### src/rtl/detect_sched_if.sv
`default_nettype none
//------------------------------------------------------------------------------
// Module   : detect_sched_if
// Purpose  : Bundles the requester-side job bus and the result outputs of
//            detect_sched.
// Signals  : req      N_REQ        per-requester job request (level)
//            data     N_REQ*WIDTH  job words, requester k at [k*WIDTH +: WIDTH]
//            gnt      N_REQ        one-hot grant pulse
//            busy     1            job in progress
//            done     1            result-valid pulse
//            done_id  ID_W         index of the served requester
//            run_len  LEN_W        length of the first run of ones
//            locked   1            a 0 terminated the first run
// Modports : master (requester side), slave (scheduler side)
// Revision : 1.0 - initial release
//------------------------------------------------------------------------------
interface detect_sched_if #(
    parameter int N_REQ = 4,
    parameter int WIDTH = 8,
    parameter int LEN_W = 4,
    parameter int ID_W  = 2
) ();
    logic [N_REQ-1:0]       req;
    logic [N_REQ*WIDTH-1:0] data;
    logic [N_REQ-1:0]       gnt;
    logic                   busy;
    logic                   done;
    logic [ID_W-1:0]        done_id;
    logic [LEN_W-1:0]       run_len;
    logic                   locked;

    modport master (
        output req, data,
        input  gnt, busy, done, done_id, run_len, locked
    );

    modport slave (
        input  req, data,
        output gnt, busy, done, done_id, run_len, locked
    );
endinterface
`default_nettype wire

### src/rtl/detect_sched.sv
`default_nettype none
//------------------------------------------------------------------------------
// Module   : detect_sched
// Purpose  : Round-robin scheduler sharing one serial run-detector among
//            N_REQ requesters. The granted word is shifted MSB-first through
//            the detector; the length of the first run of ones and whether a
//            0 terminated it (locked) are reported with a done pulse.
// Ports    : clk    - clock, rising edge
//            reset  - asynchronous active-low reset
//            bus    - detect_sched_if.slave (req/data in; gnt, busy, done,
//                     done_id, run_len, locked out)
// Options  : DETECT_SCHED_EARLY_LOCK_EN - when defined, the job ends as soon
//            as the detector locks; remaining bits are discarded.
// Revision : 1.0 - initial release
//------------------------------------------------------------------------------
module detect_sched #(
    parameter int N_REQ = 4,
    parameter int WIDTH = 8,
    parameter int LEN_W = 4,
    parameter int ID_W  = 2
) (
    input  wire logic      clk,
    input  wire logic      reset,
    detect_sched_if.slave  bus
);

    typedef enum logic [1:0] {
        IDLE   = 2'd0,
        SHIFT  = 2'd1,
        REPORT = 2'd2
    } ctrl_state_t;

    typedef enum logic [1:0] {
        D_IDLE = 2'd0,
        D_ONES = 2'd1,
        D_LOCK = 2'd2
    } det_state_t;

    ctrl_state_t        r_state;
    det_state_t         r_det;
    logic [ID_W-1:0]    r_ptr;
    logic [ID_W-1:0]    r_win;
    logic [WIDTH-1:0]   r_sr;
    logic [LEN_W-1:0]   r_bitcnt;
    logic [LEN_W-1:0]   r_runcnt;
    logic [N_REQ-1:0]   r_gnt;
    logic               r_busy;
    logic               r_done;
    logic [ID_W-1:0]    r_done_id;
    logic [LEN_W-1:0]   r_run_len;
    logic               r_locked;

    logic               w_found;
    int                 w_win_int;
    logic [N_REQ-1:0]   w_onehot;
    logic               w_x;
    logic               w_last_bit;
    logic               w_early;
    logic [ID_W-1:0]    w_ptr_next;

    // Rotating priority search: first set request at or above r_ptr, wrapping.
    always_comb begin
        w_found   = 1'b0;
        w_win_int = 0;
        for (int i = 0; i < N_REQ; i++) begin
            if (!w_found && bus.req[(int'(r_ptr) + i) % N_REQ]) begin
                w_found   = 1'b1;
                w_win_int = (int'(r_ptr) + i) % N_REQ;
            end
        end
        w_onehot = N_REQ'(1) << w_win_int;
    end

    assign w_x        = r_sr[WIDTH-1];
    assign w_last_bit = (r_bitcnt == LEN_W'(WIDTH - 1));
    assign w_ptr_next = (r_win == ID_W'(N_REQ - 1)) ? '0 : r_win + 1'b1;

`ifdef DETECT_SCHED_EARLY_LOCK_EN
    // The edge that feeds the terminating 0 is the one that enters D_LOCK.
    assign w_early = (r_det == D_ONES) && !w_x;
`else
    assign w_early = 1'b0;
`endif

    always_ff @(posedge clk or negedge reset) begin
        if (!reset) begin
            r_state   <= IDLE;
            r_det     <= D_IDLE;
            r_ptr     <= '0;
            r_win     <= '0;
            r_sr      <= '0;
            r_bitcnt  <= '0;
            r_runcnt  <= '0;
            r_gnt     <= '0;
            r_busy    <= 1'b0;
            r_done    <= 1'b0;
            r_done_id <= '0;
            r_run_len <= '0;
            r_locked  <= 1'b0;
        end else begin
            r_gnt  <= '0;
            r_done <= 1'b0;
            case (r_state)
                IDLE: begin
                    if (w_found) begin
                        r_sr     <= bus.data[w_win_int*WIDTH +: WIDTH];
                        r_gnt    <= w_onehot;
                        r_win    <= ID_W'(w_win_int);
                        r_det    <= D_IDLE;
                        r_bitcnt <= '0;
                        r_runcnt <= '0;
                        r_busy   <= 1'b1;
                        r_state  <= SHIFT;
                    end
                end
                SHIFT: begin
                    r_sr     <= {r_sr[WIDTH-2:0], 1'b0};
                    r_bitcnt <= r_bitcnt + 1'b1;
                    case (r_det)
                        D_IDLE: begin
                            if (w_x) begin
                                r_det    <= D_ONES;
                                r_runcnt <= r_runcnt + 1'b1;
                            end
                        end
                        D_ONES: begin
                            if (w_x) begin
                                r_runcnt <= r_runcnt + 1'b1;
                            end else begin
                                r_det <= D_LOCK;
                            end
                        end
                        default: begin
                            // D_LOCK absorbs every further bit.
                        end
                    endcase
                    if (w_last_bit || w_early) begin
                        r_state <= REPORT;
                    end
                end
                REPORT: begin
                    r_done    <= 1'b1;
                    r_done_id <= r_win;
                    r_run_len <= r_runcnt;
                    r_locked  <= (r_det == D_LOCK);
                    r_busy    <= 1'b0;
                    r_ptr     <= w_ptr_next;
                    r_state   <= IDLE;
                end
                default: begin
                    r_state <= IDLE;
                end
            endcase
        end
    end

    assign bus.gnt     = r_gnt;
    assign bus.busy    = r_busy;
    assign bus.done    = r_done;
    assign bus.done_id = r_done_id;
    assign bus.run_len = r_run_len;
    assign bus.locked  = r_locked;

endmodule
`default_nettype wire
### src/flat_wrapper.sv
// flat-port wrapper written by rule: the top's interface ports become plain ports
module detect_sched_flat 
#(
    parameter int N_REQ = 4,
    parameter int WIDTH = 8,
    parameter int LEN_W = 4,
    parameter int ID_W  = 2
)
  (clk, reset, bus_req, bus_data, bus_gnt, bus_busy, bus_done, bus_done_id, bus_run_len, bus_locked);
  detect_sched_if #(.N_REQ(N_REQ), .WIDTH(WIDTH), .LEN_W(LEN_W), .ID_W(ID_W)) bus_i ();
  input  wire logic clk;
  input  wire logic reset;
  input wire logic [$bits(bus_i.req)-1:0] bus_req;
  input wire logic [$bits(bus_i.data)-1:0] bus_data;
  output wire logic [$bits(bus_i.gnt)-1:0] bus_gnt;
  output wire logic [$bits(bus_i.busy)-1:0] bus_busy;
  output wire logic [$bits(bus_i.done)-1:0] bus_done;
  output wire logic [$bits(bus_i.done_id)-1:0] bus_done_id;
  output wire logic [$bits(bus_i.run_len)-1:0] bus_run_len;
  output wire logic [$bits(bus_i.locked)-1:0] bus_locked;
  assign bus_i.req = bus_req;
  assign bus_i.data = bus_data;
  assign bus_gnt = bus_i.gnt;
  assign bus_busy = bus_i.busy;
  assign bus_done = bus_i.done;
  assign bus_done_id = bus_i.done_id;
  assign bus_run_len = bus_i.run_len;
  assign bus_locked = bus_i.locked;
  detect_sched #(.N_REQ(N_REQ), .WIDTH(WIDTH), .LEN_W(LEN_W), .ID_W(ID_W)) u_core (.clk(clk), .reset(reset), .bus(bus_i));
endmodule
### config.mk
export PLATFORM = asap7
export DESIGN_NAME = detect_sched_flat
export DESIGN_NICKNAME = d
export VERILOG_FILES = /design/src/rtl/detect_sched_if.sv /design/src/rtl/detect_sched.sv /design/src/flat_wrapper.sv
export SDC_FILE = /design/constraint.sdc
export NUM_CORES = 1
export LEC_CHECK = 0
export BUFFER_PORTS_ARGS = -buffer_cell BUFx4_ASAP7_75t_R
export CAP_MARGIN = 10
export CORE_ASPECT_RATIO = 1.1
export CORE_MARGIN = 1
export CORE_UTILIZATION = 55
export CORNER = BC
export DETAILED_ROUTE_END_ITERATION = 10
export PLACE_DENSITY = 0.92
export RECOVER_POWER = 50
export SLEW_MARGIN = 20
export SYNTH_ARGS = -nofsm -noshare
export SYNTH_HDL_FRONTEND = slang
export SYNTH_SLANG_ARGS = --single-unit
### constraint.sdc
# times in ps, capacitances in fF
create_clock -name clk -period 330 [get_ports clk]
set_clock_uncertainty 15 [all_clocks]
set_input_delay 0 -clock clk [delete_from_list [all_inputs] [get_ports clk]]
set_output_delay 0 -clock clk [all_outputs]
set_load 3 [all_outputs]
### asap7_excerpts/config.mk
# Some lines of asap7/config.mk
# A value set with ?= is a default, which the design's own settings replace.
export DONT_USE_CELLS          = *x1p*_ASAP7* *xp*_ASAP7*
export DONT_USE_CELLS          += SDF* ICG*
export IO_PLACER_H             ?= M4
export IO_PLACER_V             ?= M5
export PLACE_DENSITY ?= 0.60
export MIN_ROUTING_LAYER       ?= M2
export MIN_CLK_ROUTING_LAYER   ?= M4
export MAX_ROUTING_LAYER       ?= M7
### asap7_excerpts/tech.lef
# Some lines of asap7/lef/asap7_tech_1x_201209.lef
LAYER M1
  TYPE ROUTING ;
  DIRECTION VERTICAL ;
  PITCH 0.036 ;
  WIDTH 0.018 ;
END M1
LAYER M2
  TYPE ROUTING ;
  DIRECTION HORIZONTAL ;
  WIDTH 0.018 ;
  PITCH 0.045 0.036 ;
END M2
LAYER M3
  TYPE ROUTING ;
  DIRECTION VERTICAL ;
  PITCH 0.036 ;
  WIDTH 0.018 ;
END M3
LAYER M4
  TYPE ROUTING ;
  DIRECTION HORIZONTAL ;
  PITCH 0.048 ;
  WIDTH 0.024 ;
END M4
LAYER M5
  TYPE ROUTING ;
  DIRECTION VERTICAL ;
  PITCH 0.048 ;
  WIDTH 0.024 ;
END M5
LAYER M6
  TYPE ROUTING ;
  DIRECTION HORIZONTAL ;
  PITCH 0.064 ;
  WIDTH 0.032 ;
END M6
LAYER M7
  TYPE ROUTING ;
  DIRECTION VERTICAL ;
  PITCH 0.064 ;
  WIDTH 0.032 ;
  TYPE ROUTING ;
  DIRECTION VERTICAL ;
END M7
# Some lines of asap7/lef/asap7sc7p5t_28_R_1x_220121a.lef
SITE asap7sc7p5t
  CLASS CORE ;
  SIZE 0.054 BY 0.270 ;
END asap7sc7p5t
### asap7_excerpts/setRC.tcl
# Some lines of asap7/setRC.tcl
# kohm/um and fF/um, for estimates until the routed wires are extracted.
set_layer_rc -layer M2 -resistance 4.62311E-02 -capacitance 1.84542E-01
set_layer_rc -layer M3 -resistance 3.63251E-02 -capacitance 1.53955E-01
set_layer_rc -layer M4 -resistance 2.03083E-02 -capacitance 1.89434E-01
set_layer_rc -layer M5 -resistance 1.93005E-02 -capacitance 1.71593E-01
set_layer_rc -layer M6 -resistance 1.18619E-02 -capacitance 1.76146E-01
set_layer_rc -layer M7 -resistance 1.25311E-02 -capacitance 1.47030E-01
set_wire_rc -signal -resistance 3.23151E-02 -capacitance 1.73323E-01
set_wire_rc -clock -resistance 5.13971E-02 -capacitance 1.44549E-01
### asap7_excerpts/cells.lib
/* Parts of the Liberty data used for synthesis and timing (excerpt, values as in the source).
   Cells: for some kinds of gate, the type with the most instances after synthesis of the first run.
   Some cells of the worst setup path after layout of the first run are included. Some of that
   path's arcs have their delay table, with only the index points near the path's slews and loads.
   Where several tables fit an arc's edges, the slowest sets its delay; tables that set no delay on
   this path are left out. Further tables are examples, with their first few index points only. All
   files have the units and conditions of the first. Everything else is left out. */
/* asap7/lib/NLDM/asap7sc7p5t_AO_RVT_FF_nldm_211120.lib.gz */
library (asap7sc7p5t_AO_RVT_FF_nldm_211120) {
  delay_model : table_lookup;
  capacitive_load_unit (1,ff);
  leakage_power_unit : "1pW";
  time_unit : "1ps";
  voltage_unit : "1V";
  input_threshold_pct_fall : 50;
  input_threshold_pct_rise : 50;
  nom_temperature : 0;
  nom_voltage : 0.77;
  output_threshold_pct_fall : 50;
  output_threshold_pct_rise : 50;
  slew_lower_threshold_pct_fall : 10;
  slew_lower_threshold_pct_rise : 10;
  slew_upper_threshold_pct_fall : 90;
  slew_upper_threshold_pct_rise : 90;
  operating_conditions (PVT_0P77V_0C) {
    process : 1;
    temperature : 0;
    voltage : 0.77;
  }
  lu_table_template (delay_template_7x7_x1) {
    variable_1 : input_net_transition;
    variable_2 : total_output_net_capacitance;
  }
  cell (AO21x1_ASAP7_75t_R) {
    area : 0.08748;
    leakage_power () {
      value : 82.0151;
    }
    pin (Y) {
      direction : output;
      function : "(A1 * A2) + (B)";
    }
    pin (A1) {
      direction : input;
      capacitance : 0.620008;
    }
    pin (A2) {
      direction : input;
      capacitance : 0.634173;
    }
    pin (B) {
      direction : input;
      capacitance : 0.634463;
    }
  }
  cell (AO221x1_ASAP7_75t_R) {
    area : 0.1458;
    pin (Y) {
      direction : output;
      function : "(A1 * A2) + (B1 * B2) + (C)";
      timing () {
        related_pin : "B1";
        timing_sense : positive_unate;
        timing_type : combinational;
        when : "(A1 * !A2 * B2 * !C)";
        cell_fall (delay_template_7x7_x1) {
          index_1 ("10, 20");
          index_2 ("0.72, 1.44");
          values ( \
            "20.1739, 22.728", \
            "22.983, 25.516" \
          );
        }
      }
    }
    pin (A1) {
      direction : input;
      capacitance : 0.524398;
    }
    pin (A2) {
      direction : input;
      capacitance : 0.490212;
    }
    pin (B1) {
      direction : input;
      capacitance : 0.570435;
    }
    pin (B2) {
      direction : input;
      capacitance : 0.537586;
    }
    pin (C) {
      direction : input;
      capacitance : 0.534412;
    }
  }
}
/* asap7/lib/NLDM/asap7sc7p5t_INVBUF_RVT_FF_nldm_220122.lib.gz */
library (asap7sc7p5t_INVBUF_RVT_FF_nldm_211120) {
  lu_table_template (delay_template_7x7_x1) {
    variable_1 : input_net_transition;
    variable_2 : total_output_net_capacitance;
  }
  cell (BUFx2_ASAP7_75t_R) {
    area : 0.0729;
    pin (Y) {
      direction : output;
      function : "A";
      timing () {
        related_pin : "A";
        timing_sense : positive_unate;
        timing_type : combinational;
        cell_fall (delay_template_7x7_x1) {
          index_1 ("5, 10");
          index_2 ("1.44, 2.88");
          values ( \
            "13.3951, 15.6055", \
            "15.033, 17.2451" \
          );
        }
      }
    }
    pin (A) {
      direction : input;
      capacitance : 0.577042;
    }
  }
  cell (INVx1_ASAP7_75t_R) {
    area : 0.04374;
    leakage_power () {
      value : 32.6162;
    }
    pin (Y) {
      direction : output;
      function : "!A";
    }
    pin (A) {
      direction : input;
      capacitance : 0.683716;
    }
  }
}
/* asap7/lib/NLDM/asap7sc7p5t_OA_RVT_FF_nldm_211120.lib.gz */
library (asap7sc7p5t_OA_RVT_FF_nldm_211120) {
  lu_table_template (delay_template_7x7_x1) {
    variable_1 : input_net_transition;
    variable_2 : total_output_net_capacitance;
  }
  cell (OA211x2_ASAP7_75t_R) {
    area : 0.11664;
    pin (Y) {
      direction : output;
      function : "(A1 * B * C) + (A2 * B * C)";
      timing () {
        related_pin : "B";
        timing_sense : positive_unate;
        timing_type : combinational;
        when : "(A1 * !A2 * C)";
        cell_rise (delay_template_7x7_x1) {
          index_1 ("10, 20");
          index_2 ("1.44, 2.88");
          values ( \
            "21.0047, 23.8775", \
            "23.1398, 26.0131" \
          );
        }
      }
    }
    pin (A1) {
      direction : input;
      capacitance : 0.541166;
    }
    pin (A2) {
      direction : input;
      capacitance : 0.570419;
    }
    pin (B) {
      direction : input;
      capacitance : 0.437017;
    }
    pin (C) {
      direction : input;
      capacitance : 0.447261;
    }
  }
}
/* asap7/lib/NLDM/asap7sc7p5t_SIMPLE_RVT_FF_nldm_211120.lib.gz */
library (asap7sc7p5t_SIMPLE_RVT_FF_nldm_250407) {
  lu_table_template (delay_template_7x7) {
    variable_1 : input_net_transition;
    variable_2 : total_output_net_capacitance;
  }
  cell (AND2x2_ASAP7_75t_R) {
    area : 0.08748;
    pin (Y) {
      direction : output;
      function : "(A * B)";
      timing () {
        related_pin : "B";
        timing_sense : positive_unate;
        timing_type : combinational;
        cell_fall (delay_template_7x7) {
          index_1 ("20, 40, 80");
          index_2 ("1.44, 2.88, 5.76");
          values ( \
            "18.7696, 20.9977, 24.8384", \
            "23.5796, 25.9486, 29.8863", \
            "30.38, 32.9329, 37.0757" \
          );
        }
      }
    }
    pin (A) {
      direction : input;
      capacitance : 0.565527;
    }
    pin (B) {
      direction : input;
      capacitance : 0.577011;
    }
  }
  cell (NAND2x1_ASAP7_75t_R) {
    area : 0.08748;
    pin (Y) {
      direction : output;
      function : "(!A) + (!B)";
      timing () {
        related_pin : "A";
        timing_sense : negative_unate;
        timing_type : combinational;
        cell_rise (delay_template_7x7) {
          index_1 ("20, 40, 80, 160");
          index_2 ("0.72, 1.44");
          values ( \
            "12.2943, 14.6909", \
            "16.4925, 19.5726", \
            "22.6271, 26.6672", \
            "31.9254, 37.2873" \
          );
        }
      }
    }
    pin (A) {
      direction : input;
      capacitance : 1.07898;
    }
    pin (B) {
      direction : input;
      capacitance : 1.08055;
    }
  }
}
/* asap7/lib/NLDM/asap7sc7p5t_SEQ_RVT_FF_nldm_220123.lib */
library (asap7sc7p5t_SEQ_RVT_FF_nldm_220123) {
  lu_table_template (delay_template_7x7) {
    variable_1 : input_net_transition;
    variable_2 : total_output_net_capacitance;
  }
  power_lut_template (passive_power_template_7x1) {
    variable_1 : input_transition_time;
  }
  cell (DFFASRHQNx1_ASAP7_75t_R) {
    area : 0.37908;
    leakage_power () {
      value : 190.671;
    }
    pin (QN) {
      direction : output;
      function : "IQN";
      timing () {
        related_pin : "CLK";
        timing_sense : non_unate;
        timing_type : rising_edge;
        cell_fall (delay_template_7x7) {
          index_1 ("20, 40");
          index_2 ("5.76, 11.52");
          values ( \
            "60.73, 76.2625", \
            "64.8754, 80.4174" \
          );
        }
      }
    }
    pin (CLK) {
      direction : input;
      capacitance : 0.503152;
      internal_power () {
        when : "(!D * !RESETN * !SETN * !QN)";
        rise_power (passive_power_template_7x1) {
          index_1 ("5, 10, 20");
          values ( \
            "0.3345, 0.32966, 0.324972" \
          );
        }
      }
    }
    pin (D) {
      direction : input;
      capacitance : 0.623429;
    }
    pin (RESETN) {
      direction : input;
      capacitance : 0.802909;
    }
    pin (SETN) {
      direction : input;
      capacitance : 1.16446;
    }
    ff (IQN,IQNN) {
      clear : "!SETN";
      clocked_on : "CLK";
      next_state : "!D";
      preset : "!RESETN";
    }
  }
}
==> Yosys cells after proc, flatten, opt, wreduce, memory -nomap -nowiden <==
Cells that the tools add are included.
W data, S select, Z words.
{ "word_totals": {"out_inout_bits": 13, "word_cells": 101, "ff_bits": 37, "inputBits": 38} }
{ "classes": {"mux": 40, "n_reduce_logical": 20, "add_sub_neg": 6, "eq_ne": 13, "n_shift": 2, "n_lt_le_gt_ge": 4, "bitwise": 3} }
{ "op_table": {"columns": ["cell", "n"], "rows": [
  ["$mux W32", 3],
  ["$shiftx A32 B32 Y8", 1],
  ["$shl A1 B32 Y4 const A", 1],
  ["$mux W4", 5],
  ["$pmux W4 S2", 2],
  ["$pmux W8 S2", 1],
  ["$mux W2", 7],
  ["$mux W1", 13],
  ["$lt A3 B4 Y1 const B", 3],
  ["$pmux W2 S2", 3],
  ["$add A4 B1 Y4 const B", 2],
  ["$bmux W1 S2", 4],
  ["$mux W8", 1],
  ["$reduce_and A2 Y1", 4],
  ["$reduce_or A2 Y1", 4],
  ["$eq A2 B2 Y1 const B", 3],
  ["$ne A2 B1 Y1 const B", 3],
  ["$ne A3 B3 Y1 const B", 2],
  ["$reduce_and A5 Y1", 1],
  ["$add A2 B1 Y2 const B", 2],
  ["$add A2 B2 Y2 const B", 2],
  ["$eq A2 B1 Y1 const B", 2],
  ["$eq A4 B3 Y1 const B", 1],
  ["$logic_not A2 Y1", 2],
  ["9 further kinds", 16]
]} }

==> Depth between registers and ports, before layout <==
Gate-level depths: netlist of the first run.
{ "depth": {"word_depth": 17, "mapped_depth": 7, "depth_no_buf": 6} }

==> Worst setup path before layout of the first run <==
Ideal clock, no wire load.
{ "synth_timing": {"kind": "reg2reg", "from": "register u_core.r_state[1]", "to": "register u_core.r_runcnt[3]", "path_stages_with_launch": 8, "synth_period_minus_slack_ps": 214.7, "setup_slack_ps": 115.3, "path_buffers": 1, "required_ps": 300.4, "arrival_time_ps": 185.1, "setup_time_ps": 14.6, "cell_sequence": "DFFASRHQNx1 -> BUFx3 -> INVx2 -> OR3x1 -> OR4x1 -> OR2x2 -> XOR2x2 -> AND2x4"} }
{ "synth_via": {"elab_chain_cells": 3, "word_cells_on_any_way": 8, "classes_between": "eq/ne: 4; mux: 1; reduce/logical: 3"} }
{ "synth_rtl": {"columns": ["element", "line_no", "rtl"], "rows": [
  ["from (decl)", "detect_sched.sv:39", "ctrl_state_t r_state;"],
  ["from (signal assigned)", "detect_sched.sv:87", "r_state <= IDLE;"],
  ["from (signal assigned)", "detect_sched.sv:113", "r_state <= SHIFT;"],
  ["from (signal assigned)", "detect_sched.sv:138", "r_state <= REPORT;"],
  ["$eq A2 B1 Y1 / $logic_not A2 Y1 (equally long branches)", "detect_sched.sv:103", "case (r_state)"],
  ["$ne A2 B1 Y1 (no line), or another cell as far along", null, null],
  ["$reduce_and A4 Y1 (no line)", null, null],
  ["to (signal assigned)", "detect_sched.sv:123", "r_runcnt <= r_runcnt + 1'b1;"],
  ["to (signal assigned)", "detect_sched.sv:128", "r_runcnt <= r_runcnt + 1'b1;"],
  ["to (decl)", "detect_sched.sv:45", "logic [LEN_W-1:0] r_runcnt;"]
]} }
Parallel ways exist; a longest one is shown, timed or not.
A chain may end at the register's enable or synchronous reset.

==> Final worst setup path of the first run <==
{ "layout_timing": {"from": "register u_core.r_ptr[0]", "to": "register u_core.r_sr[3]"} }
{ "layout_via": {"elab_chain_cells": 15, "word_cells_on_any_way": 39, "classes_between": "add/sub: 3; eq/ne: 1; shift: 1; mux: 21; bitwise: 3; reduce/logical: 10"} }
{ "layout_rtl": {"columns": ["element", "line_no", "rtl"], "rows": [
  ["from (decl)", "detect_sched.sv:41", "logic [ID_W-1:0] r_ptr;"],
  ["from (signal assigned)", "detect_sched.sv:147", "r_ptr <= w_ptr_next;"],
  ["$add A2 B1 Y2 / $bmux W1 S2 (equally long branches)", "detect_sched.sv:66, detect_sched.sv:68", null],
  ["$bmux W1 S2 / $mux W1 (equally long branches)", "detect_sched.sv:66", "if (!w_found && bus.req[(int'(r_ptr) + i) % N_REQ]) begin"],
  ["$mux W1 (implied by the code)", "detect_sched.sv:66", null],
  ["$mux W1 (implied by the code) / $logic_not A1 Y1 (equally long branches)", "detect_sched.sv:66", null],
  ["$logic_and A1 B1 Y1", "detect_sched.sv:66", null],
  ["$mux W1", "detect_sched.sv:66", null],
  ["$logic_not A1 Y1", "detect_sched.sv:66", null],
  ["$logic_and A1 B1 Y1", "detect_sched.sv:66", null],
  ["$mux W1", "detect_sched.sv:66", null],
  ["$logic_not A1 Y1", "detect_sched.sv:66", null],
  ["$logic_and A1 B1 Y1", "detect_sched.sv:66", null],
  ["$mux W32", "detect_sched.sv:66", null],
  ["$shiftx A32 B32 Y8", "detect_sched.sv:106", "r_sr <= bus.data[w_win_int*WIDTH +: WIDTH];"],
  ["$mux W8", "detect_sched.sv:105", "if (w_found) begin"],
  ["$pmux W8 S2", "detect_sched.sv:103", null],
  ["to (signal assigned)", "detect_sched.sv:106", null],
  ["to (signal assigned)", "detect_sched.sv:117", "r_sr <= {r_sr[WIDTH-2:0], 1'b0};"],
  ["to (decl)", "detect_sched.sv:43", "logic [WIDTH-1:0] r_sr;"]
]} }
Parallel ways exist; a longest one is shown, timed or not. The select of a mux whose other input is x is not followed.

==> The excerpt's cells in the synthesized netlist of the first run <==
{ "synth_cell_usage": {"columns": ["cell", "n", "area_um2"], "rows": [
  ["DFFASRHQNx1", 37, 14.026],
  ["INVx1", 31, 1.356],
  ["AO21x1", 30, 2.624],
  ["AND2x2", 15, 1.312],
  ["NAND2x1", 8, 0.700],
  ["AO221x1", 5, 0.729],
  ["BUFx2", 5, 0.364],
  ["OA211x2", 4, 0.467],
  ["types not in the excerpt (24)", 83, 8.719],
  ["total", 218, 30.297]
]} }

==> Worst setup path after layout of the first run, arc by arc <==
With extracted wires. A load is pins plus wire; the timer also models wire resistance, so a delay can differ from the table's value at that load.
{ "layout_launch": {"kind": "reg2reg", "launch_clock_arrival_ps": 38.5} }
{ "layout_path_arcs": {"columns": ["cell", "arc", "edge_in_out", "wire_delay_in_ps", "input_slew_ps", "fanout", "load_fF", "cell_delay_ps", "out_arrival_ps"], "rows": [
  ["DFFASRHQNx1", "CLK->QN", "rise->fall", 0.0, 24.8, 6, 6.19, 62.6, 101.1],
  ["NAND2x1", "A->Y", "fall->rise", 0.5, 43.9, 1, 0.83, 17.6, 119.2],
  ["OA211x2", "B->Y", "rise->rise", 0.1, 18.0, 3, 2.68, 25.1, 144.4],
  ["OAI21x1", "A2->Y", "rise->fall", 0.2, 14.0, 14, 11.02, 27.7, 172.3],
  ["AND2x2", "B->Y", "fall->fall", 2.0, 57.4, 5, 3.85, 30.2, 204.5],
  ["AO221x1", "B1->Y", "fall->fall", 0.3, 14.8, 1, 0.80, 21.8, 226.6],
  ["BUFx2", "A->Y", "fall->fall", 0.1, 9.7, 1, 1.15, 14.5, 241.1],
  ["AO222x2", "B2->Y", "fall->fall", 0.2, 6.3, 1, 0.83, 29.3, 270.6],
  ["BUFx2", "A->Y", "fall->fall", 0.1, 9.8, 1, 0.73, 13.9, 284.6]
]} }
{ "layout_capture": {"arrival_time_ps": 284.6, "required_ps": 351.0, "setup_slack_ps": 66.4} }

==> results of run 1 <==
[registers in the layout, summed over array words and instances (netlist names)]
| register | flops |
|---|---|
| u_core.bus.busy | 1 |
| u_core.bus.done | 1 |
| u_core.bus.done_id | 2 |
| u_core.bus.gnt | 4 |
| u_core.bus.locked | 1 |
| u_core.bus.run_len | 4 |
| u_core.r_bitcnt | 4 |
| u_core.r_det | 2 |
| u_core.r_ptr | 2 |
| u_core.r_runcnt | 4 |
| u_core.r_sr | 8 |
| u_core.r_state | 2 |
| u_core.r_win | 2 |
[per-layer routing]
layer / global-route usage / vias to the layer above / wire length (microns)
M7: 0 / - / 0
M6: 0 / 0 / 0
M5: 0.0378 / 0 / 34
M4: 0.0418 / 42 / 90
M3: 0.213 / 222 / 368
M2: 0.209 / 1374 / 211
M1: - / 960 / -
[per-stage QoR]
step / std cells / total power [W] / cell area (sq um) / setup slack [ps]
2_1_floorplan: 254 / 0.000742 / 31.9 / 115
3_5_place_dp: 351 / 0.000820 / 37.8 / 97.5
4_1_cts: 397 / 0.000962 / 41.3 / 74.8
6_report: 398 / 0.000976 / 41.4 / 66.4
3_3_place_gp: 351 / 0.000811 / 37.8 / 98.9
5_1_grt: 398 / 0.00100 / 41.4 / 61.0
[synth_stat cells]
master       instances  area share
AND4x2               1      0.0038
INVx4                1      0.0029
BUFx6f               1      0.0048
OR3x1                8       0.023
AND2x4               1      0.0048
OA211x2              4       0.015
OAI21x1              4       0.015
BUFx3                4       0.012
INVx1               31       0.045
DFFASRHQNx1         37        0.46
AO21x1              30       0.087
TIEHIx1              1      0.0014
OR5x1                2      0.0077
AO32x1               1      0.0038
NOR2x1               6       0.017
AND4x1               2      0.0067
NAND3x1              1      0.0053
OR2x2                4       0.012
AO222x2              4       0.023
OA21x2              11       0.037
AND2x2              15       0.043
AOI21x1              1      0.0038
AO22x2               2      0.0096
INVx2                3      0.0058
AND3x1              18       0.052
AO22x1               2      0.0087
XOR2x2               2       0.011
OR4x1                1      0.0034
NAND2x1              8       0.023
BUFx2                5       0.012
AOI221x1             2       0.013
AO221x1              5       0.024
[layout make-up]
class	instances	area share
timing repair buffer	91	0.196
tie	37	0.0391
multi-input combinational	135	0.332
clock inverter	1	0.00211
inverter	35	0.0391
tap	56	0.0395
sequential	37	0.339
clock buffer	6	0.0130
[logic make-up after synthesis]
logic type,count (synthesis),synth area share
AOI/OAI and AO/OA,66,0.241
and+or+nand+nor,67,0.202
DFF,37,0.463
buffers and inverters,45,0.0818
other,1,0.00144
xor gates and xnor gates,2,0.0106
[power groups by stage]
stage	logic [W]	clock network (W)	registers, W
detailed placement	0.000510	0	0.000310
finish	0.000577	0.0000922	0.000307
global route	0.000596	0.0000966	0.000311
CTS	0.000565	0.0000923	0.000305
global placement	0.000502	0	0.000309
floorplan	0.000446	0	0.000296
[worst reg2reg max path, stage by stage (launching register included)]
cell and delay (ps):
DFFASRHQNx1 63, NAND2x1 18, OA211x2 25, OAI21x1 28, AND2x2 32, AO221x1 22
BUFx2 15, AO222x2 30, BUFx2 14
[how the worst min path moves through the flow]
stage	to	slack, ps	cells past startpoint
finish	u_core.r_sr[5]	1	4
global route	u_core.r_sr[7]	0.4	4
CTS	u_core.r_sr[2]	0.7	5
detailed placement	u_core.bus.done_id[1]	-1	1
global placement	u_core.bus.done_id[1]	-2	1
floorplan	u_core.bus.busy	-32	0
[timing repair]
item	CTS	global route
setup buffers	0	0
endpoints found under the hold margin	47	1
hold buffers	39	1
==> flow_metrics.py, run 1 <==
metrics = {
    "sta": {
        "finalHoldViolCount": 0,
        "slew_violations": 0,
        "final.setup.tns_ps": 0,
        "fmax_mhz": 3790,
        "hold_slack_ps": 1.43,
        "period_minus_slack_ps": 264,
        "fin_crit_sh": 0.799,
        "slew_headroom": 0.630,
        "tightest_slew_ps": 118,
        "setup-violations-final": 0,
        "rsz0062_at_grt": "false",
    },
    "power": {
        "irDropWorstVdd_mv": 4.42,
        "combPwrFrac": 0.592,
        "power.switching_w": 0.000381,
        "internal_power_w": 0.000595,
        "p_leak_nw": 21.0,
        "power_frac_seq": 0.314,
        "p_sw_frac": 0.390,
        "power_frac_clock": 0.094,
        "power_density_nw_per_um2": 23600,
    },
    "yosys": {
        "syn_inst": 218,
        "synth_area_per_cell_sq_um": 0.139,
        "netlist_area_sq_um": 30.3,
        "ys_types": 32,
        "yosysSeqAreaShare": 0.463,
        "synth_seq_cells": 37,
        "yosysWarningCount": 1,
    },
    "worst_hold_path": {
        "hp-class": "input port to flop",
        "worstHoldStart": "bus_data[5]",
    },
    "critical_path": {
        "r2r_end": "u_core.r_sr[3]",
        "r2r-start": "u_core.r_ptr[0]",
        "reg2reg_slack_ps": 66,
        "crit_chain": "NAND2x1 > OA211x2 > OAI21x1 > AND2x2 > AO221x1 > BUFx2 > AO222x2 > BUFx2",
        "crit_type": "flop to flop",
        "path_delay_family": "compound AO/OA/AOI/OAI gates",
        "critPathMostFrequentCell": "BUFx2",
        "reg2regPathDepth": 8,
        "arrival_ps": 285,
        "startpoint": "u_core.r_ptr[0]",
        "cp.required_ps": 351,
        "cp_num_cells": 8,
        "cp-end-kind": "flop",
        "crit_slowest_cell": "DFFASRHQNx1",
        "cp_max_fo": 14,
        "cp_num_buf_inv": 2,
        "worstSetupEndpoint": "u_core.r_sr[3]",
        "crit_path_start_kind": "flop",
        "slowest_delay_ps": 63,
    },
    "global_routing": {
        "grt_pass1_wl_mm": 1.14,
        "grt_pass1_vias": 2414,
        "grt_overflow": 0,
        "grt_use_total": 0.103,
        "grt_max_degree": 38,
    },
    "finish": {
        "drive_gt1_frac": 0.427,
        "syn_to_final_growth_pct": 36.6,
        "finish.utilization": 0.780,
        "multi_input_area_sq_um": 13.7,
        "regArea_sq_um": 14.0,
        "final_cell_mix": "BUFx4, BUFx2, DFFASRHQNx1, TIEHIx1, INVx1",
        "fillers": 230,
        "fin_nets": 380,
        "final_common_cell": "BUFx4",
        "antenna_cells": 0,
    },
    "die": {
        "coreArea_sq_um": 53.1,
        "die_h_microns": 9.78,
        "dieArea_sq_um": 88.8,
        "die-width_microns": 9.08,
        "placementRows": 28,
        "io_pins": 51,
        "start_util": 0.571,
    },
    "route": {
        "postRouteAntennaNets": 0,
        "drt_first_iter_violations": 57,
        "vias": 2598,
        "viasPerCell": 6.53,
        "wl_per_cell_microns": 1.77,
        "dr.pass1.iters": 4,
        "routed_wl_microns": 706,
        "route.detailed.drc": 0,
    },
    "clock_tree": {
        "clk_pin_slew_ps": 25,
        "clock-root-buffer": "BUFx2",
        "cts_max_level": 2,
        "tritoncts": "done",
        "clockBufferDepth": 2,
        "cts_num_sinks": 37,
        "cts_resized": 0,
        "cts_buffers": 5,
        "clk_latency_ps": 39,
    },
    "placement": {
        "io_buffers": 50,
        "hpwlAfterDp_microns": 448,
        "place.gp.congestion": 0.537,
    },
    "job": {
        "max-cap-violations": 0,
    },
    "status": {
        "status": "finished, final reports clean",
    },
}
Power figures use the tool's default switching activity.
==> run 2: changes to the inputs <==
--- a/config.mk
+++ b/config.mk
@@ -5,6 +5,7 @@
 export SDC_FILE = /design/constraint.sdc
 export NUM_CORES = 1
 export LEC_CHECK = 0
+export ABC_AREA = 1
 export BUFFER_PORTS_ARGS = -buffer_cell BUFx4_ASAP7_75t_R
 export CAP_MARGIN = 10
 export CORE_ASPECT_RATIO = 1.1
@@ -12,7 +13,7 @@
 export CORE_UTILIZATION = 55
 export CORNER = BC
 export DETAILED_ROUTE_END_ITERATION = 10
-export PLACE_DENSITY = 0.92
+export PLACE_DENSITY = 0.91
 export RECOVER_POWER = 50
 export SLEW_MARGIN = 20
 export SYNTH_ARGS = -nofsm -noshare
==> constraint.sdc (replaced) <==
# times in ps, capacitances in fF
create_clock -name clk -period 260 [get_ports clk]
set_clock_uncertainty 15 [all_clocks]
set_input_delay 0 -clock clk [delete_from_list [all_inputs] [get_ports clk]]
set_output_delay 0 -clock clk [all_outputs]
set_load 3 [all_outputs]
==> flow_metrics.py, run 2 <==
metrics = {
    "route": {
        "topRoutingLayerUsed": "M5",
        "routed_wl_microns": 958,
        "viasPerCell": 6.05,
        "wl_m4_microns": 92,
        "route.detailed.drc": 0,
        "vias": 3317,
        "wl_per_cell_microns": 1.75,
        "wl_m2_microns": 272,
        "drt_first_iter_violations": 58,
        "postRouteAntennaNets": 0,
        "dr_wl_m3_microns": 521,
        "dr.pass1.iters": 2,
    },
    "global_routing": {
        "grt_max_degree": 38,
        "grt_use_total": 0.117,
        "grt_overflow": 0,
        "grt_pass1_wl_mm": 1.55,
        "grt_pass1_vias": 3361,
    },
    "yosys": {
        "synth_seq_cells": 37,
        "synthFlopType": "DFFASRHQNx1",
        "yosysWarningCount": 1,
        "synth_most_common_cell": "NAND2x1",
        "ys_types": 31,
        "synth_area_leaders": "DFFASRHQNx1, NAND2x1, OAI21x1",
        "synth_top_area_frac": 0.369,
        "netlist_area_sq_um": 38.0,
        "yosys.area.top_type": "DFFASRHQNx1",
        "syn_inst": 293,
        "yosysSeqAreaShare": 0.369,
        "synth_area_per_cell_sq_um": 0.130,
        "synth_common_cells": "NAND2x1, INVx1, DFFASRHQNx1",
        "postSynth.asyncResetShare": 1.00,
    },
    "finish": {
        "drive_gt1_frac": 0.424,
        "final_cells": 548,
        "multi_input_area_sq_um": 21.0,
        "regArea_sq_um": 14.0,
        "fillers": 258,
        "antenna_cells": 0,
        "largest_register_ffs": 8,
        "syn_to_final_growth_pct": 45.5,
        "final_common_cell": "BUFx2",
        "fin_nets": 523,
        "final_cell_mix": "BUFx2, BUFx4, NAND2x1",
        "regMostFlops": "u_core.r_sr",
    },
    "critical_path": {
        "crit_type": "flop to flop",
        "critPathMostFrequentCell": "NAND2x2",
        "reg2reg_slack_ps": -12,
        "arrival_ps": 283,
        "cp.required_ps": 272,
        "cp_max_fo": 7,
        "cp-end-kind": "flop",
        "r2r_end": "u_core.r_sr[1]",
        "crit_chain": "BUFx6f > XOR2x1 > INVx3 > NAND2x2 > NAND2x2 > NAND2x2 > INVx2 > OAI21x1 > BUFx6f > NAND2x1 > AOI21x1 > NOR3x1 > OAI21x1",
        "crit_slowest_cell": "DFFASRHQNx1",
        "slowest_delay_ps": 48,
        "reg2regPathDepth": 13,
        "crit_path_start_kind": "flop",
        "r2r-start": "u_core.r_ptr[0]",
    },
    "sta": {
        "fin_crit_sh": 1.04,
        "fmax_mhz": 3680,
        "slew_violations": 0,
        "final.setup.tns_ps": -47.2,
        "rsz0062_at_grt": "true",
        "setup-violations-final": 9,
        "hold_slack_ps": 0.0409,
        "period_minus_slack_ps": 272,
        "slew_headroom": 0.622,
        "finalHoldViolCount": 0,
        "setup_slack_ps": -11.6,
        "tightest_slew_ps": 121,
    },
    "die": {
        "die_h_microns": 10.7,
        "dieArea_sq_um": 106,
        "start_util": 0.576,
        "coreArea_sq_um": 66.0,
        "io_pins": 51,
        "placementRows": 31,
        "die-width_microns": 9.92,
    },
    "clock_tree": {
        "clk_pin_slew_ps": 26,
        "tritoncts": "done",
        "cts_num_sinks": 37,
        "cts_max_level": 2,
        "clock-root-buffer": "BUFx2",
        "clockBufferDepth": 2,
        "clk_latency_ps": 39,
        "cts_buffers": 5,
    },
    "worst_hold_path": {
        "hp-class": "input port to async pin",
    },
    "placement": {
        "place_inst": 457,
        "hpwlAfterDp_microns": 558,
        "io_buffers": 50,
        "dp_slack_ps": -3.30,
        "place.gp.congestion": 0.552,
    },
    "power": {
        "power_density_nw_per_um2": 36500,
        "finalPower_w": 0.00202,
        "irDropWorstVdd_mv": 9.85,
        "p_leak_nw": 30.6,
    },
    "status": {
        "violations": "negative setup slack",
        "status": "finished, violations left",
    },
    "job": {
        "max-cap-violations": 0,
    },
}
[run 2: kinds of logic (layout without fill, tap and decap cells)]
logic type,after synthesis,after routing,synth area share
simple gates,118,118,0.307
compound gates,79,79,0.227
buf+inv,56,213,0.0867
flops,37,37,0.369
xor+xnor,2,2,0.00883
other cells,1,37,0.00115
[run 2: worst max-delay path by stage]
| stage | from | endpoint | slack, ps | depth (start not counted) |
|---|---|---|---|---|
| after global placement | u_core.r_ptr[0] | u_core.r_sr[4] | -2 | 13 |
| after floorplan | u_core.r_ptr[0] | u_core.r_sr[5] | -11 | 13 |
| after detailed placement | u_core.r_ptr[0] | u_core.r_sr[3] | -3 | 13 |
| final | u_core.r_ptr[0] | u_core.r_sr[1] | -12 | 13 |
| after CTS | u_core.r_ptr[0] | u_core.r_sr[6] | -2 | 14 |
| after global routing | u_core.r_ptr[0] | u_core.r_sr[1] | -16 | 13 |
[run 2: where the power goes]
group / internal (W) / total (W) / switching [W]
clock: 0.0000502 / 0.000123 / 0.0000729
combinational: 0.000652 / 0.00150 / 0.000848
sequential: 0.000327 / 0.000393 / 0.0000660
[run 2: final cells by class]
type,instances,area share
tie cells,37,0.0293
multi-input cells,199,0.379
well taps,62,0.0327
clock inverters,1,0.00132
flip-flops and latches,37,0.254
repair buffers,158,0.252
clock buffers,7,0.0111
inverters,47,0.0409
[run 2: metal layers]
layer  vias up  GRT usage
M4          53     0.0376
M2        1746      0.206
M3         244      0.272
M1        1274          -
M5           0     0.0532
M6           0          0
M7           -          0
[run 2: worst max-delay path, delay by kind of cell, from the launching register on]
| kind | cells | cell delay (ps) |
|---|---|---|
| xor gates and xnor gates | 1 | 25 |
| and+or+nand+nor | 5 | 61 |
| buffers and inverters | 4 | 58 |
| AOI/OAI and AO/OA | 3 | 46 |
| DFF | 1 | 48 |
[run 2: through the flow]
step | instance area (sq um) | utilization
floorplan | 39.6 | -
global placement | 47.8 | 0.724
detailed placement | 47.8 | 0.724
CTS | 54.7 | 0.829
global route | 55.3 | 0.838
finish | 55.3 | 0.838
[run 2: repair_timing]
action                                 in CTS  in global routing
gates cloned                                3                  0
gates resized for setup                    11                  7
endpoints found under the hold margin      45                  0
setup buffers                               9                  4
pin swaps                                  15                 13
hold buffers                               67                  0
setup endpoints to repair                   8                 13
==> run 3: changes to the inputs <==
--- a/config.mk
+++ b/config.mk
@@ -13,7 +13,7 @@
 export CORE_UTILIZATION = 55
 export CORNER = BC
 export DETAILED_ROUTE_END_ITERATION = 10
-export PLACE_DENSITY = 0.91
+export PLACE_DENSITY = 0.87
 export RECOVER_POWER = 50
 export SLEW_MARGIN = 20
 export SYNTH_ARGS = -nofsm -noshare
==> flow_metrics.py, run 3 (synthesized netlist as in run 2, its figures left out) <==
metrics = {
    "placement": {
        "postPlaceCellArea_sq_um": 47.6,
        "place.gp.congestion": 0.556,
        "io_buffers": 50,
        "hpwlAfterDp_microns": 558,
        "dp_slack_ps": -11.1,
        "place_inst": 454,
    },
    "sta": {
        "fmax_mhz": 3740,
        "tightest_slew_ps": 121,
        "slew_violations": 0,
        "setup-violations-final": 7,
        "setup_slack_ps": -7.11,
        "period_minus_slack_ps": 267,
        "slew_headroom": 0.621,
        "rsz0062_at_grt": "true",
        "finalHoldViolCount": 0,
        "fin_crit_sh": 1.03,
        "hold_slack_ps": 0.184,
    },
    "power": {
        "power_frac_clock": 0.060,
        "internal_power_w": 0.00101,
        "power_frac_seq": 0.196,
        "irDropWorstVdd_mv": 10.4,
        "p_sw_frac": 0.496,
        "p_leak_nw": 31.2,
        "power.switching_w": 0.000995,
        "power_density_nw_per_um2": 36000,
        "combPwrFrac": 0.744,
    },
    "route": {
        "wl_m4_microns": 79,
        "route.detailed.drc": 0,
        "vias": 3278,
        "routed_wl_microns": 962,
        "wl_m2_microns": 280,
        "wl_per_cell_microns": 1.77,
        "viasPerCell": 6.01,
        "drt_first_iter_violations": 45,
        "dr.pass1.iters": 4,
        "topRoutingLayerUsed": "M5",
        "dr_wl_m3_microns": 562,
        "postRouteAntennaNets": 0,
    },
    "clock_tree": {
        "clock-root-buffer": "BUFx2",
        "cts_num_sinks": 37,
        "tritoncts": "done",
        "clk_pin_slew_ps": 28,
        "cts_buffers": 5,
        "clk_latency_ps": 40,
        "cts_max_level": 2,
        "clockBufferDepth": 2,
    },
    "finish": {
        "fillers": 272,
        "antenna_cells": 0,
        "final_common_cell": "BUFx2",
        "regMostFlops": "u_core.r_sr",
        "final_cells": 545,
        "largest_register_ffs": 8,
        "final_cell_mix": "BUFx2, BUFx4, NAND2x1",
        "design_area_sq_um": 55.7,
        "fin_nets": 521,
        "syn_to_final_growth_pct": 46.5,
        "drive_gt1_frac": 0.431,
    },
    "critical_path": {
        "crit_type": "flop to flop",
        "cp_max_fo": 7,
        "crit_path_start_kind": "flop",
        "cp-end-kind": "flop",
        "cp.required_ps": 273,
        "arrival_ps": 280,
    },
    "global_routing": {
        "grt_use_total": 0.114,
        "grt_pass1_vias": 3247,
        "grt_overflow": 0,
        "grt_pass1_wl_mm": 1.52,
        "grt_max_degree": 38,
    },
    "die": {
        "start_util": 0.576,
        "io_pins": 51,
        "placementRows": 31,
        "die_h_microns": 10.7,
        "coreArea_sq_um": 66.0,
        "dieArea_sq_um": 106,
        "die-width_microns": 9.92,
    },
    "worst_hold_path": {
        "hp-class": "input port to flop",
    },
    "status": {
        "status": "finished, violations left",
        "violations": "negative setup slack",
    },
    "job": {
        "max-cap-violations": 0,
    },
}
==> run 3: cell count changes in the layout (fill, tap and decap cells not counted), sizes merged <==
| cell | before | now |
|---|---|---|
| BUF | 165 | 161 |
| INV | 48 | 49 |
==> run 3: critical path, cell delays in order, from the launching register on <==
cell and delay [ps]:
DFFASRHQNx1 46, BUFx6f 20, BUFx6f 15, NAND2x2 13, NAND2x2 9, NOR2x2 16, NOR2x1 12, NAND2x1 14
OAI21x1 13, NOR2x2 19, BUFx6f 20, OAI21x1 10, NAND2x1 12, OAI21x1 9, NAND2x1 8
==> run 3: final cells by class <==
cell class | instances | area (sq um) | share of cell area
Clock inverter | 1 | 0.0875 | 0.00157
Timing Repair Buffer | 155 | 13.9 | 0.250
Sequential cell | 37 | 14.0 | 0.252
Tap cell | 62 | 1.81 | 0.0325
Tie cell | 37 | 1.62 | 0.0291
Multi-Input combinational cell | 199 | 21.3 | 0.384
Inverter | 47 | 2.26 | 0.0406
Timing Repair inverter | 1 | 0.0583 | 0.00105
Clock buffer | 6 | 0.539 | 0.00969
==> run 3: worst paths after layout <==
kind	startpoint	to	slack, ps	cells after the start
min in group asynchronous	reset	u_core.bus.run_len[1]	0.7	4
setup / recovery	u_core.r_ptr[0]	u_core.r_sr[6]	-7	14
hold reg to reg	u_core.bus.done_id[0]	u_core.bus.done_id[0]	24	1
hold / removal	bus_data[6]	u_core.r_sr[6]	0.2	8
max in group asynchronous	reset	u_core.r_sr[4]	202	4
setup reg to reg	u_core.r_ptr[0]	u_core.r_sr[6]	-7	14
==> run 3: power groups by stage <==
| stage | sequential, W | clock [W] | combinational (W) |
|---|---|---|---|
| floorplan | 0.000391 | 0 | 0.00104 |
| global placement | 0.000394 | 0 | 0.00126 |
| detailed placement | 0.000396 | 0 | 0.00128 |
| CTS | 0.000389 | 0.000117 | 0.00138 |
| global route | 0.000396 | 0.000125 | 0.00153 |
| finish | 0.000392 | 0.000120 | 0.00149 |
==> run 3: per-layer routing <==
layer,up-vias,track usage
M6,0,0
M1,1270,-
M2,1775,0.204
M4,40,0.0295
M7,-,0
M3,193,0.281
M5,0,0.0337
==> run 3: timing repair <==
item,CTS,global route
resized for setup,19,11
setup buffers,4,7
gates cloned,2,1
hold endpoints to repair,45,1
pin swaps,14,13
setup endpoints to repair,8,12
hold buffers,69,1
==> run 3: per-stage QoR <==
| stage | total power [W] | setup TNS, ps | utilization |
|---|---|---|---|
| final | 0.00200 | -40.0 | 0.843 |
| after global routing | 0.00205 | -87.6 | 0.843 |
| after CTS | 0.00189 | -0.990 | 0.826 |
| after detailed placement | 0.00167 | -68.8 | 0.722 |
| after global placement | 0.00166 | -37.6 | 0.722 |
| after floorplan | 0.00143 | -64.3 | - |
